--- config.mk ---
export PLATFORM = asap7
export DESIGN_NAME = trellis_frame_encoder
export DESIGN_NICKNAME = d
export VERILOG_FILES = /design/src/rtl/trellis_frame_encoder.sv
export SDC_FILE = /design/constraint.sdc
export NUM_CORES = 1
export LEC_CHECK = 0
export ABC_AREA = 1
export BUFFER_PORTS_ARGS = -buffer_cell BUFx2_ASAP7_75t_R
export CORE_MARGIN = 2
export CORE_UTILIZATION = 45
export CORNER = TC
export DETAILED_ROUTE_END_ITERATION = 16
export PLACE_DENSITY_LB_ADDON = 0.08
export SETUP_SLACK_MARGIN = 2.0
export SLEW_MARGIN = 20
export SYNTH_ARGS = -nofsm -noshare
export SYNTH_HDL_FRONTEND = slang
export SYNTH_SLANG_ARGS = --single-unit
--- constraint.sdc ---
# times in ps, capacitances in fF
create_clock -name clk -period 220 [get_ports clk]
set_input_delay 66 -clock clk [delete_from_list [all_inputs] [get_ports clk]]
set_output_delay 66 -clock clk [all_outputs]
set_load 1 [all_outputs]
--- src/rtl/trellis_frame_encoder.sv ---
// trellis_frame_encoder: streaming rate-1/2 RSC encoder; every frame starts from state 0.
// Define TRELLIS_ENC_TAIL_EN to append MEMORY tail symbols that drive each frame back to state 0.
module trellis_frame_encoder #(
  parameter int SYMBOLS = 10,
  parameter int MEMORY = 2,
  parameter logic [MEMORY:0] FB_POLY = 3'b111,
  parameter logic [MEMORY:0] FF_POLY = 3'b101
) (
  input  logic              clk,
  input  logic              reset,
  input  logic              in_valid,
  output logic              in_ready,
  input  logic              in_bit,
  output logic              out_valid,
  input  logic              out_ready,
  output logic [1:0]        out_sym,
  output logic              out_last,
  output logic [MEMORY-1:0] out_state
);
  localparam int CW = $clog2(SYMBOLS + 1);
  typedef enum logic {DATA, TAIL} state_t;
  state_t st_q, st_d;
  logic [MEMORY-1:0] r_q, r_d, r_next, ost_q, ost_d;
  logic [CW-1:0] cnt_q, cnt_d;
  logic [1:0] sym_q, sym_d;
  logic vld_q, vld_d, last_q, last_d;
  logic fb, ffr, u, a, p, free, step, last_sym;
  // r_q holds {r_1..r_M} with r_1 in the MSB, so r_k lives at bit MEMORY-k
  always_comb begin
    fb = 1'b0;
    ffr = 1'b0;
    for (int k = 1; k <= MEMORY; k++) begin
      fb = fb ^ (FB_POLY[k] & r_q[MEMORY-k]);
      ffr = ffr ^ (FF_POLY[k] & r_q[MEMORY-k]);
    end
    u = (st_q == TAIL) ? fb : in_bit;
    a = u ^ fb;
    p = (FF_POLY[0] & a) ^ ffr;
    r_next = MEMORY'({a, r_q} >> 1);
  end
  assign free = !vld_q || out_ready;
  assign in_ready = free && (st_q == DATA);
  assign step = (st_q == DATA) ? (in_valid && in_ready) : free;
  assign last_sym = cnt_q == CW'(SYMBOLS - 1);
  always_comb begin
    st_d = st_q;
    r_d = r_q;
    cnt_d = cnt_q;
    vld_d = vld_q && !out_ready;
    sym_d = sym_q;
    last_d = last_q;
    ost_d = ost_q;
    if (step) begin
      vld_d = 1'b1;
      sym_d = {u, p};
      last_d = last_sym;
      ost_d = r_next;
      cnt_d = last_sym ? '0 : cnt_q + CW'(1);
`ifdef TRELLIS_ENC_TAIL_EN
      r_d = r_next;
      st_d = last_sym ? DATA : (cnt_q == CW'(SYMBOLS - MEMORY - 1)) ? TAIL : st_q;
`else
      r_d = last_sym ? '0 : r_next;
`endif
    end
  end
  always_ff @(posedge clk) begin
    if (reset) begin
      st_q <= DATA;
      r_q <= '0;
      cnt_q <= '0;
      vld_q <= 1'b0;
      sym_q <= '0;
      last_q <= 1'b0;
      ost_q <= '0;
    end else begin
      st_q <= st_d;
      r_q <= r_d;
      cnt_q <= cnt_d;
      vld_q <= vld_d;
      sym_q <= sym_d;
      last_q <= last_d;
      ost_q <= ost_d;
    end
  end
  assign out_valid = vld_q;
  assign out_sym = sym_q;
  assign out_last = last_q;
  assign out_state = ost_q;
endmodule

--- asap7_excerpts/config.mk ---
# Some lines of asap7/config.mk
# The design's config.mk overrides what is set with ?=.
export DONT_USE_CELLS          = *x1p*_ASAP7* *xp*_ASAP7*
export DONT_USE_CELLS          += SDF* ICG*
export MIN_ROUTING_LAYER       ?= M2
export MIN_CLK_ROUTING_LAYER   ?= M4
export MAX_ROUTING_LAYER       ?= M7
--- asap7_excerpts/tech.lef ---
# Some lines of asap7/lef/asap7_tech_1x_201209.lef
LAYER M2
  TYPE ROUTING ;
  DIRECTION HORIZONTAL ;
  WIDTH 0.018 ;
  PITCH 0.045 0.036 ;
END M2
LAYER M3
  TYPE ROUTING ;
  DIRECTION VERTICAL ;
  PITCH 0.036 ;
  WIDTH 0.018 ;
END M3
LAYER M4
  TYPE ROUTING ;
  DIRECTION HORIZONTAL ;
  PITCH 0.048 ;
  WIDTH 0.024 ;
END M4
LAYER M5
  TYPE ROUTING ;
  DIRECTION VERTICAL ;
  PITCH 0.048 ;
  WIDTH 0.024 ;
END M5
LAYER M6
  TYPE ROUTING ;
  DIRECTION HORIZONTAL ;
  PITCH 0.064 ;
  WIDTH 0.032 ;
END M6
LAYER M7
  TYPE ROUTING ;
  DIRECTION VERTICAL ;
  PITCH 0.064 ;
  WIDTH 0.032 ;
  TYPE ROUTING ;
  DIRECTION VERTICAL ;
END M7
# Some lines of asap7/lef/asap7sc7p5t_28_R_1x_220121a.lef
SITE asap7sc7p5t
  CLASS CORE ;
  SIZE 0.054 BY 0.270 ;
END asap7sc7p5t
--- asap7_excerpts/setRC.tcl ---
# Some lines of asap7/setRC.tcl
# Resistance in kohm and capacitance in fF, per um of wire. Final timing uses extracted values instead.
set_layer_rc -layer M2 -resistance 4.62311E-02 -capacitance 1.84542E-01
set_layer_rc -layer M3 -resistance 3.63251E-02 -capacitance 1.53955E-01
set_layer_rc -layer M4 -resistance 2.03083E-02 -capacitance 1.89434E-01
set_layer_rc -layer M5 -resistance 1.93005E-02 -capacitance 1.71593E-01
set_layer_rc -layer M6 -resistance 1.18619E-02 -capacitance 1.76146E-01
set_layer_rc -layer M7 -resistance 1.25311E-02 -capacitance 1.47030E-01
set_wire_rc -signal -resistance 3.23151E-02 -capacitance 1.73323E-01
set_wire_rc -clock -resistance 5.13971E-02 -capacitance 1.44549E-01
--- asap7_excerpts/cells.lib ---
/* An excerpt, not the whole library; the values are those that the flow read. Cells: for some kinds
   of gate, the type with the most total area after synthesis of run 1. It also covers part of the
   worst setup path after layout of run 1. Some of that path's arcs have their delay table, with
   only the index points near the path's slews and loads. Units and nominal conditions, the same in
   each file, are given once. Other cells, attributes and tables are omitted. */
/* asap7/lib/NLDM/asap7sc7p5t_INVBUF_RVT_TT_nldm_220122.lib.gz */
library (asap7sc7p5t_INVBUF_RVT_TT_nldm_211120) {
  delay_model : table_lookup;
  capacitive_load_unit (1,ff);
  leakage_power_unit : "1pW";
  time_unit : "1ps";
  voltage_unit : "1V";
  input_threshold_pct_fall : 50;
  input_threshold_pct_rise : 50;
  nom_temperature : 25;
  nom_voltage : 0.7;
  output_threshold_pct_fall : 50;
  output_threshold_pct_rise : 50;
  slew_lower_threshold_pct_fall : 10;
  slew_lower_threshold_pct_rise : 10;
  slew_upper_threshold_pct_fall : 90;
  slew_upper_threshold_pct_rise : 90;
  operating_conditions (PVT_0P7V_25C) {
    process : 1;
    temperature : 25;
    voltage : 0.7;
  }
  lu_table_template (delay_template_7x7_x1) {
    variable_1 : input_net_transition;
    variable_2 : total_output_net_capacitance;
  }
  cell (BUFx3_ASAP7_75t_R) {
    area : 0.08748;
    pin (Y) {
      direction : output;
      function : "A";
      max_capacitance : 92.16;
      timing () {
        related_pin : "A";
        timing_sense : positive_unate;
        timing_type : combinational;
        cell_rise (delay_template_7x7_x1) {
          index_1 ("10, 20, 40");
          index_2 ("1.44, 2.88");
          values ( \
            "17.108, 19.5031", \
            "20.3993, 22.7706", \
            "25.6271, 28.069" \
          );
        }
      }
    }
    pin (A) {
      direction : input;
      capacitance : 0.62959;
    }
  }
  cell (INVx1_ASAP7_75t_R) {
    area : 0.04374;
    leakage_power () {
      value : 51.1588;
    }
    pin (Y) {
      direction : output;
      function : "!A";
      max_capacitance : 46.08;
      timing () {
        related_pin : "A";
        timing_sense : negative_unate;
        timing_type : combinational;
        cell_rise (delay_template_7x7_x1) {
          index_1 ("5, 10, 20");
          index_2 ("0.72, 1.44, 2.88");
          values ( \
            "6.90715, 9.84125, 15.5755", \
            "8.69936, 11.6159, 17.3129", \
            "11.5932, 15.2686, 21.1646" \
          );
        }
      }
    }
    pin (A) {
      direction : input;
      capacitance : 0.619928;
    }
  }
}
/* asap7/lib/NLDM/asap7sc7p5t_OA_RVT_TT_nldm_211120.lib.gz */
library (asap7sc7p5t_OA_RVT_TT_nldm_211120) {
  cell (OA21x2_ASAP7_75t_R) {
    area : 0.10206;
    leakage_power () {
      value : 177.822;
    }
    pin (Y) {
      direction : output;
      function : "(A1 * B) + (A2 * B)";
      max_capacitance : 92.16;
    }
    pin (A1) {
      direction : input;
      capacitance : 0.554684;
    }
    pin (A2) {
      direction : input;
      capacitance : 0.584891;
    }
    pin (B) {
      direction : input;
      capacitance : 0.572654;
    }
  }
}
/* asap7/lib/NLDM/asap7sc7p5t_SEQ_RVT_TT_nldm_220123.lib */
library (asap7sc7p5t_SEQ_RVT_TT_nldm_220123) {
  lu_table_template (delay_template_7x7) {
    variable_1 : input_net_transition;
    variable_2 : total_output_net_capacitance;
  }
  cell (DFFHQNx1_ASAP7_75t_R) {
    area : 0.2916;
    leakage_power () {
      value : 229.737;
    }
    pin (QN) {
      direction : output;
      function : "IQN";
      max_capacitance : 46.08;
      timing () {
        related_pin : "CLK";
        timing_sense : non_unate;
        timing_type : rising_edge;
        cell_rise (delay_template_7x7) {
          index_1 ("20, 40");
          index_2 ("1.44, 2.88");
          values ( \
            "56.7494, 64.6866", \
            "62.1524, 70.0953" \
          );
        }
      }
    }
    pin (CLK) {
      direction : input;
      capacitance : 0.474736;
    }
    pin (D) {
      direction : input;
      capacitance : 0.558822;
    }
    ff (IQN,IQNN) {
      clocked_on : "CLK";
      next_state : "!D";
    }
  }
}
/* asap7/lib/NLDM/asap7sc7p5t_SIMPLE_RVT_TT_nldm_211120.lib.gz */
library (asap7sc7p5t_SIMPLE_RVT_TT_nldm_211120) {
  lu_table_template (delay_template_7x7_x1) {
    variable_1 : input_net_transition;
    variable_2 : total_output_net_capacitance;
  }
  cell (NAND2x1_ASAP7_75t_R) {
    area : 0.08748;
    leakage_power () {
      value : 91.2355;
    }
    pin (Y) {
      direction : output;
      function : "(!A) + (!B)";
      max_capacitance : 46.08;
    }
    pin (A) {
      direction : input;
      capacitance : 0.990183;
    }
    pin (B) {
      direction : input;
      capacitance : 0.990331;
    }
  }
  cell (NOR2x1_ASAP7_75t_R) {
    area : 0.08748;
    pin (Y) {
      direction : output;
      function : "(!A * !B)";
      max_capacitance : 46.08;
      timing () {
        related_pin : "B";
        timing_sense : negative_unate;
        timing_type : combinational;
        cell_fall (delay_template_7x7_x1) {
          index_1 ("20, 40");
          index_2 ("0.72, 1.44");
          values ( \
            "11.6821, 14.8341", \
            "15.2783, 19.5744" \
          );
        }
      }
    }
    pin (A) {
      direction : input;
      capacitance : 1.00136;
    }
    pin (B) {
      direction : input;
      capacitance : 1.01718;
    }
  }
}
Use of the excerpt's cells after synthesis of run 1
cells by type
  library cell                   count  total area (sq um)
  DFFHQNx1                       12     3.499
  OA21x2                         7      0.714
  NAND2x1                        8      0.700
  INVx1                          15     0.656
  NOR2x1                         7      0.612
  types not in the excerpt (13)  23     2.595
  all cells                      72     8.777

Cell delays on the worst setup path of the routed design of run 1
Extracted parasitics: loads include the wires, and delays are computed at the effective capacitance, not at the whole load.

launch
  path kind = register to output
  clock arrival at the launching flip-flop = 40.9 ps

arcs
  library cell  timing arc  edge in and out  input wire delay (ps)  input transition (ps)  fanout  load (fF)  arc delay (ps)
  DFFHQNx1      CLK->QN     rise->rise       0.0                    22.9                   3       2.50       63.3
  NOR2x1        B->Y        rise->fall       0.2                    34.4                   2       1.25       17.2
  INVx1         A->Y        fall->rise       0.0                    17.3                   1       0.69       10.7
  BUFx3         A->Y        rise->rise       0.1                    11.4                   1       1.23       17.2

end of the path
  arrival = 149.7 ps
  required time = 154.0 ps
  path slack = 4.3 ps

==> metrics.cfg, run 1 <==
[run_status]
status = finished, final reports clean

[detailed_routing]
routed_via_density = 4.67
ant_nets = 0
vias = 546
initialDrtViolationCount = 21
drtPass1Iterations = 2
drc = 0
routedWlPerCell_um = 1.08
wirelength_um = 126

[placed_design]
place.gp.congestion = 0.496
dp.final_hpwl_um = 107
portBuffers = 11
dp_slack_ps = 10.4

[timing]
max_freq_mhz = 4640
fin_ws_ps = 4.33
tightest_slew_ps = 41.6
period_share_pct = 98.0
slew_headroom_pct = 87.0
rsz0062_at_grt = yes
hold_violations = 0
skew_ps = 2.47
min_period_ps = 216
report.final.slew_viol_count = 0
final-setup-viol-count = 0

[power_and_ir_drop]
powerDensity_nw_per_um2 = 13000
p_leak_nw = 9.14
peakVddDrop_uv = 3310
p_total_w = 0.000140

[yosys]
synthCells = 72
synth.most_common_cell = INVx1
dominantRegCellSynth = DFFHQNx1
synth_cell_types = 18
yosys_warnings = 1
syn-cell-area_um2 = 8.78
yosys.area_share.simple_pct = 26.6
synthTopCellsByCount = INVx1, DFFHQNx1, NAND2x1
synth_xor_xnor_area_share_pct = 1.83
synth-seq-area-share_pct = 39.9
synth_top_cell_by_area = DFFHQNx1
synth-seq-cells = 12
synthArstFlopShare_pct = 0
yosysTopAreaCellShare_pct = 39.9
synth-adder-area-share_pct = 0
synth_nets = 77
syn-mean-instance-area_um2 = 0.122
synth_area_leaders = DFFHQNx1, OA21x2, NAND2x1
synth_comb_area_leader = simple AND/OR/NAND/NOR gates
synth_compound_gate_area_share_pct = 19.4

[setup_path]
cp-start-kind = flip-flop
endpoint_kind = output pin
cp_max_fo = 3
required_ps = 154
max_stage_delay_ps = 63
critPathArrivalTime_ps = 150
crit_path_cell_trace = NOR2x1 -> INVx1 -> BUFx3
setup.worst_path.class = flip-flop to output pin
cp_slowest_cell = DFFHQNx1

[finish]
area_delta_synth_final_pct = 23.3
nFillCells = 100
regArea_um2 = 3.50
multi_input_area_um2 = 4.20
n_antenna_cell = 0
drive_gt1_share_pct = 37.9
fin_nets = 93

[flow_run]
drv_cap = 0

[die]
die_w_um = 8.42
rows = 15
dieArea_um2 = 70.8
start_util_pct = 50.2
die_h_um = 8.42
coreArea_um2 = 17.5
ios = 12

[clock_network]
path_clk_slew_ps = 24
cts_tree = done
htreeDepth = 1
insertion_delay_ps = 41
cts_buffer_depth = 2
root_buffer = BUFx2
cts.sinks = 12
hold_buffers = 0
cts_buffers = 3

[worst_hold_path]
min_path_type = primary input to flip-flop

[global_route]
grt_max_degree = 11
grt_pass1_vias = 558
overflow = 0
grt_pass1_wl_um = 220
gr-usage-all-layers_pct = 2.55

-- path summary, 6_finish.rpt --
check | from | end | slack (ps) | depth (start not counted)
max | out_valid | in_ready | 4 | 3
min | reset | r_q[1] | 43 | 2
max reg2reg | out_valid | out_last | 19 | 6
min reg2reg | out_sym[1] | out_sym[1] | 67 | 2
-- layer usage --
layer / share of wire [%] / GRT usage [%] / up-vias / wire length [µm]
M7: 0 / 0 / - / 0
M6: 0 / 0 / 0 / 0
M5: 6.3 / 1.61 / 0 / 8
M4: 13 / 1.95 / 9 / 16
M3: 38 / 4.32 / 19 / 48
M2: 42 / 4.83 / 271 / 53
M1: - / - / 247 / -
-- state kept, by name (all words and copies together), names as in the netlist --
signal	cells
out_sym	2
cnt_q	4
out_state	2
out_last	1
r_q	2
out_valid	1
-- layout by cell type, fill, tap and decap left out, drive strengths merged --
cell and count:
NOR2 7, NAND2 9, AND3 1, NAND3 2
OR4 1, BUF 17, AO21 2, XOR2 1
AND2 4, INV 17, AOI21 5, OAI21 2
OA21 7, DFFHQN 12
-- area by class of cell --
type,count,area share [%]
Timing Repair Buffer,13,9.70
Tap cell,30,8.09
Multi-Input combinational cell,41,38.8
Sequential cell,12,32.3
Inverter,17,7.95
Clock buffer,4,3.10
-- power breakdown --
part	internal [W]	switching, W	leakage (nW)	total [W]
combinational	0.0000114	0.0000141	6.12	0.0000254
sequential	0.0000688	0.00000184	2.68	0.0000706
clock	0.0000222	0.0000220	0.341	0.0000442
total	0.000102	0.0000379	9.14	0.000140
-- critical path: cells and delay by family, from the launching register on --
| family | cells | cell delay, ps |
|---|---|---|
| flops | 1 | 63 |
| buf+inv | 2 | 28 |
| simple gates | 1 | 17 |
-- kinds of logic (layout without fill, tap and decap cells) --
group,count (synthesis),in the layout
xor gates and xnor gates,1,1
buffers and inverters,19,34
AOI/OAI and AO/OA,16,16
and+or+nand+nor,24,24
DFF,12,12
-- per-stage QoR --
step	hold slack (ps)	instances	cell area (µm²)	setup TNS (ps)	utilization [%]
floorplan	65.6	72	8.78	0	-
global placement	67.1	112	10.4	0	59.3
detailed placement	67.5	112	10.4	0	59.3
CTS	42.8	117	10.8	0	61.8
global route	42.5	117	10.8	-4.73	61.8
finish	43.4	117	10.8	0	61.8
-- repair_timing --
item,CTS,global route
pin swaps,1,0
setup endpoints to repair,1,1
resized for setup,1,0
setup buffers,1,0
(Power assumes the default switching activity.)
==> run 2: changes to the inputs <==
--- a/config.mk
+++ b/config.mk
@@ -11,7 +11,7 @@
 export CORE_UTILIZATION = 45
 export CORNER = TC
 export DETAILED_ROUTE_END_ITERATION = 16
-export PLACE_DENSITY_LB_ADDON = 0.08
+export PLACE_DENSITY = 0.76
 export SETUP_SLACK_MARGIN = 2.0
 export SLEW_MARGIN = 20
 export SYNTH_ARGS = -nofsm -noshare
==> run 2 against run 1 <==
Net effect:
- final area unchanged
- sequential share of layout area stayed put
- cell count is the same
- flip-flop and latch count is the same
- critical path depth unchanged
- non-clock buffer count unchanged
- combinational power is essentially flat
- via count is 1.5% higher
- count of clock-buffer cells in the layout is the same
==> metrics.cfg, run 2 (synthesized netlist as in run 1, its figures left out) <==
[run_status]
status = finished, final reports clean

[clock_network]
htreeDepth = 1
cts.sinks = 12
root_buffer = BUFx2
cts_buffers = 3
hold_buffers = 0
path_clk_slew_ps = 24
cts_tree = done
cts_buffer_depth = 2
insertion_delay_ps = 41

[setup_path]
endpoint_kind = output pin
required_ps = 154
crit_path_cell_trace = NOR2x1 -> INVx1 -> BUFx3
startpoint = out_valid
cp_max_fo = 3
r2r_start = out_valid
cp_slowest_cell = DFFHQNx1
critPathArrivalTime_ps = 150
setup.worst_path.class = flip-flop to output pin
cp-start-kind = flip-flop
max_stage_delay_ps = 64

[die]
start_util_pct = 50.2
dieArea_um2 = 70.8
coreArea_um2 = 17.5
die_h_um = 8.42
ios = 12
die_w_um = 8.42
rows = 15

[finish]
final_common_cell = INVx1
largest_reg_flops = 4
postLayoutCoreUtil_pct = 61.8
area_delta_synth_final_pct = 23.3
drive_gt1_share_pct = 37.9
fin_nets = 93
layout_common_cells = INVx1, BUFx2, DFFHQNx1
top_register = cnt_q
n_antenna_cell = 0

[power_and_ir_drop]
pwr-share-seq_pct = 50.1
p_leak_nw = 9.14
switching_share_pct = 27.3
power.internal_w = 0.000102
combPwrFrac_pct = 18.1
clkPwrFrac_pct = 31.7
peakVddDrop_uv = 3990
p_sw_w = 0.0000385
powerDensity_nw_per_um2 = 13000

[timing]
tightest_slew_ps = 43.5
setup_tns_ps = 0
skew_ps = 2.26
max_freq_mhz = 4620
hold_violations = 0
report.final.slew_viol_count = 0
rsz0062_at_grt = yes
slew_headroom_pct = 86.4
final-setup-viol-count = 0
min_period_ps = 216
period_share_pct = 98.3

[detailed_routing]
drc = 0
vias = 554
routedWlPerCell_um = 1.09
wirelength_um = 127
routed_via_density = 4.74
ant_nets = 0
drtPass1Iterations = 2
initialDrtViolationCount = 1

[global_route]
grt_pass1_vias = 565
overflow = 0
gr-usage-all-layers_pct = 2.56
grt_max_degree = 11
grt_pass1_wl_um = 231

[flow_run]
drv_cap = 0

[placed_design]
dp.final_hpwl_um = 106
place.gp.congestion = 0.484
portBuffers = 11

[worst_hold_path]
min_from = reset
min_path_type = primary input to flip-flop

[run 2: cell counts in the layout (fill, tap and decap cells not counted)]
No cell type changed its count.
[run 2: critical path, delay by kind of cell (launching register included)]
kind          cells  cell delay [ps]
buf+inv           2               28
flops             1               64
simple gates      1               17
[run 2: cell type report]
| type | instances | area [µm²] |
|---|---|---|
| clock buffers | 4 | 0.335 |
| fillers | 93 | 6.68 |
| inverters | 17 | 0.860 |
| multi-input cells | 41 | 4.20 |
| flip-flops and latches | 12 | 3.50 |
| well taps | 30 | 0.875 |
| repair buffers | 13 | 1.05 |
[run 2: per-layer routing]
metal / wire [µm] / part of all wire [%] / global-route usage, %
M3: 54 / 43 / 4.68
M4: 18 / 14 / 2.07
M6: 0 / 0 / 0
M7: 0 / 0 / 0
M2: 49 / 39 / 5.00
M5: 5 / 3.9 / 0.897
[run 2: repair_timing]
| item | CTS | global route |
|---|---|---|
| pin swaps | 1 | 0 |
| hold endpoints to repair | 0 | 0 |
| setup buffers | 1 | 0 |
| setup endpoints to repair | 1 | 1 |
| resized for setup | 1 | 0 |
[run 2: final timing paths]
kind	slack, ps	cells after the start	to
max	4	3	in_ready
min	44	2	out_state[1]
max reg2reg	19	6	out_last
min reg2reg	67	2	out_sym[1]
[run 2: metrics by stage]
stage          std cells  cell area [µm²]  hold WS [ps]  power (W)  setup slack, ps
6_report             117             10.8          43.8   0.000141             3.63
4_1_cts              117             10.8          43.8   0.000142             2.32
5_1_grt              117             10.8          42.9   0.000146            -5.00
3_3_place_gp         112             10.4          67.1  0.0000983             12.6
2_1_floorplan         72             8.78          65.6  0.0000932             36.3
3_5_place_dp         112             10.4          68.0  0.0000985             11.1
[run 2: power groups by stage]
| stage | logic, W | clock network, W | registers (W) |
|---|---|---|---|
| 2_1_floorplan | 0.0000201 | 0 | 0.0000731 |
| 3_3_place_gp | 0.0000250 | 0 | 0.0000733 |
| 3_5_place_dp | 0.0000252 | 0 | 0.0000733 |
| 4_1_cts | 0.0000259 | 0.0000455 | 0.0000706 |
| 5_1_grt | 0.0000271 | 0.0000484 | 0.0000707 |
| 6_report | 0.0000256 | 0.0000447 | 0.0000706 |
==> run 3: changes to the inputs <==
--- a/config.mk
+++ b/config.mk
@@ -11,7 +11,7 @@
 export CORE_UTILIZATION = 45
 export CORNER = TC
 export DETAILED_ROUTE_END_ITERATION = 16
-export PLACE_DENSITY = 0.76
+export PLACE_DENSITY = 0.74
 export SETUP_SLACK_MARGIN = 2.0
 export SLEW_MARGIN = 20
 export SYNTH_ARGS = -nofsm -noshare
==> run 3 against run 2 <==
Net effect:
- fmax grew 0.62%
- non-clock buffer count is the same
- count of clock-buffer cells in the layout shrank 1
- total power shrank 7.5%
- highest routed layer unchanged
==> metrics.cfg, run 3 (synthesized netlist as in run 1, its figures left out) <==
[global_route]
grt_pass1_vias = 583
gr-usage-all-layers_pct = 2.64
grt_pass1_wl_um = 237
grt_max_degree = 10
overflow = 0

[detailed_routing]
routedWlPerCell_um = 1.14
drtPass1Iterations = 2
vias = 566
routed_via_density = 4.88
drc = 0
wirelength_um = 132
ant_nets = 0
initialDrtViolationCount = 13

[finish]
area_delta_synth_final_pct = 21.9
regArea_um2 = 3.50
drive_gt1_share_pct = 37.2
fin_nets = 93
multi_input_area_um2 = 4.20
postLayoutCoreUtil_pct = 61.2
largest_reg_flops = 4
final_common_cell = INVx1
layout_common_cells = INVx1, BUFx2, DFFHQNx1
n_antenna_cell = 0
nFillCells = 93
top_register = cnt_q

[timing]
final-setup-viol-count = 0
slew_headroom_pct = 86.6
fin_ws_ps = 4.96
rsz0062_at_grt = yes
max_freq_mhz = 4650
setup_tns_ps = 0
skew_ps = 2.19
hold_violations = 0
hold_ws_ps = 46.2
report.final.slew_viol_count = 0
min_period_ps = 215
period_share_pct = 97.7
tightest_slew_ps = 42.8

[clock_network]
root_buffer = BUFx2
cts_buffers = 3
insertion_delay_ps = 40
cts_tree = done
path_clk_slew_ps = 21
htreeDepth = 1
cts.sinks = 12
cts_buffer_depth = 2

[setup_path]
endpoint_kind = output pin
cp_max_fo = 3
setup.worst_path.class = flip-flop to output pin
cp_slowest_cell = DFFHQNx1
crit_path_cell_trace = NOR2x1 -> INVx1 -> BUFx3
critPathArrivalTime_ps = 149
required_ps = 154
max_stage_delay_ps = 63
cp-start-kind = flip-flop

[placed_design]
place.gp.congestion = 0.487
dp_slack_ps = 12.4
dp.final_hpwl_um = 108
portBuffers = 11

[die]
die_w_um = 8.42
rows = 15
coreArea_um2 = 17.5
ios = 12
dieArea_um2 = 70.8
start_util_pct = 50.2
die_h_um = 8.42

[power_and_ir_drop]
powerDensity_nw_per_um2 = 12200
peakVddDrop_uv = 2800
p_leak_nw = 9.01
p_total_w = 0.000130

[flow_run]
drv_cap = 0

[run_status]
status = finished, final reports clean

[worst_hold_path]
min_path_type = primary input to flip-flop

-- run 3: changes by cell type in the layout (fill, tap and decap cells not counted), sizes merged --
cell and delta:
BUF -1
-- run 3: repair_timing --
item,4_1_cts,5_1_grt
gates resized for setup,0,1
setup buffers,1,0
pin swaps,1,0
setup endpoints to repair,1,1
hold buffers,0,0
-- run 3: metrics by stage --
| step | instance area, µm² | instances |
|---|---|---|
| CTS | 10.7 | 116 |
| global route | 10.7 | 116 |
| global placement | 10.4 | 112 |
| detailed placement | 10.4 | 112 |
| floorplan | 8.78 | 72 |
| finish | 10.7 | 116 |
-- run 3: power breakdown --
| group | internal, W | switching (W) |
|---|---|---|
| registers | 0.0000689 | 0.00000182 |
| clock network | 0.0000141 | 0.0000199 |
| logic | 0.0000114 | 0.0000143 |
| total | 0.0000943 | 0.0000360 |
-- run 3: path summary, 6_finish.rpt --
| check | startpoint | end | slack (ps) | depth (start not counted) |
|---|---|---|---|---|
| worst min-delay path | reset | out_state[1] | 46 | 2 |
| worst max-delay path | out_valid | in_ready | 5 | 3 |
| worst max register to register | out_valid | r_q[0] | 17 | 7 |
| worst min register to register | out_sym[1] | out_sym[1] | 67 | 2 |
-- run 3: per-layer routing --
| metal | share of wire [%] | up-vias | GRT usage [%] | wire (µm) |
|---|---|---|---|---|
| M1 | - | 246 | - | - |
| M7 | 0 | - | 0 | 0 |
| M6 | 0 | 0 | 0 | 0 |
| M3 | 39 | 22 | 4.59 | 52 |
| M2 | 42 | 289 | 5.41 | 56 |
| M4 | 12 | 9 | 1.83 | 16 |
| M5 | 6.1 | 0 | 1.26 | 8 |
-- run 3: final cells by class --
class	instances	area share, %
multi-input combinational	41	39.2
sequential	12	32.7
inverter	17	8.04
tap	30	8.17
timing repair buffer	13	9.81
clock buffer	3	2.04
-- run 3: worst max-delay path, delay by kind of cell, from the launching register on --
family | cells | cell delay (ps)
buf+inv | 2 | 28
flops | 1 | 63
simple gates | 1 | 17
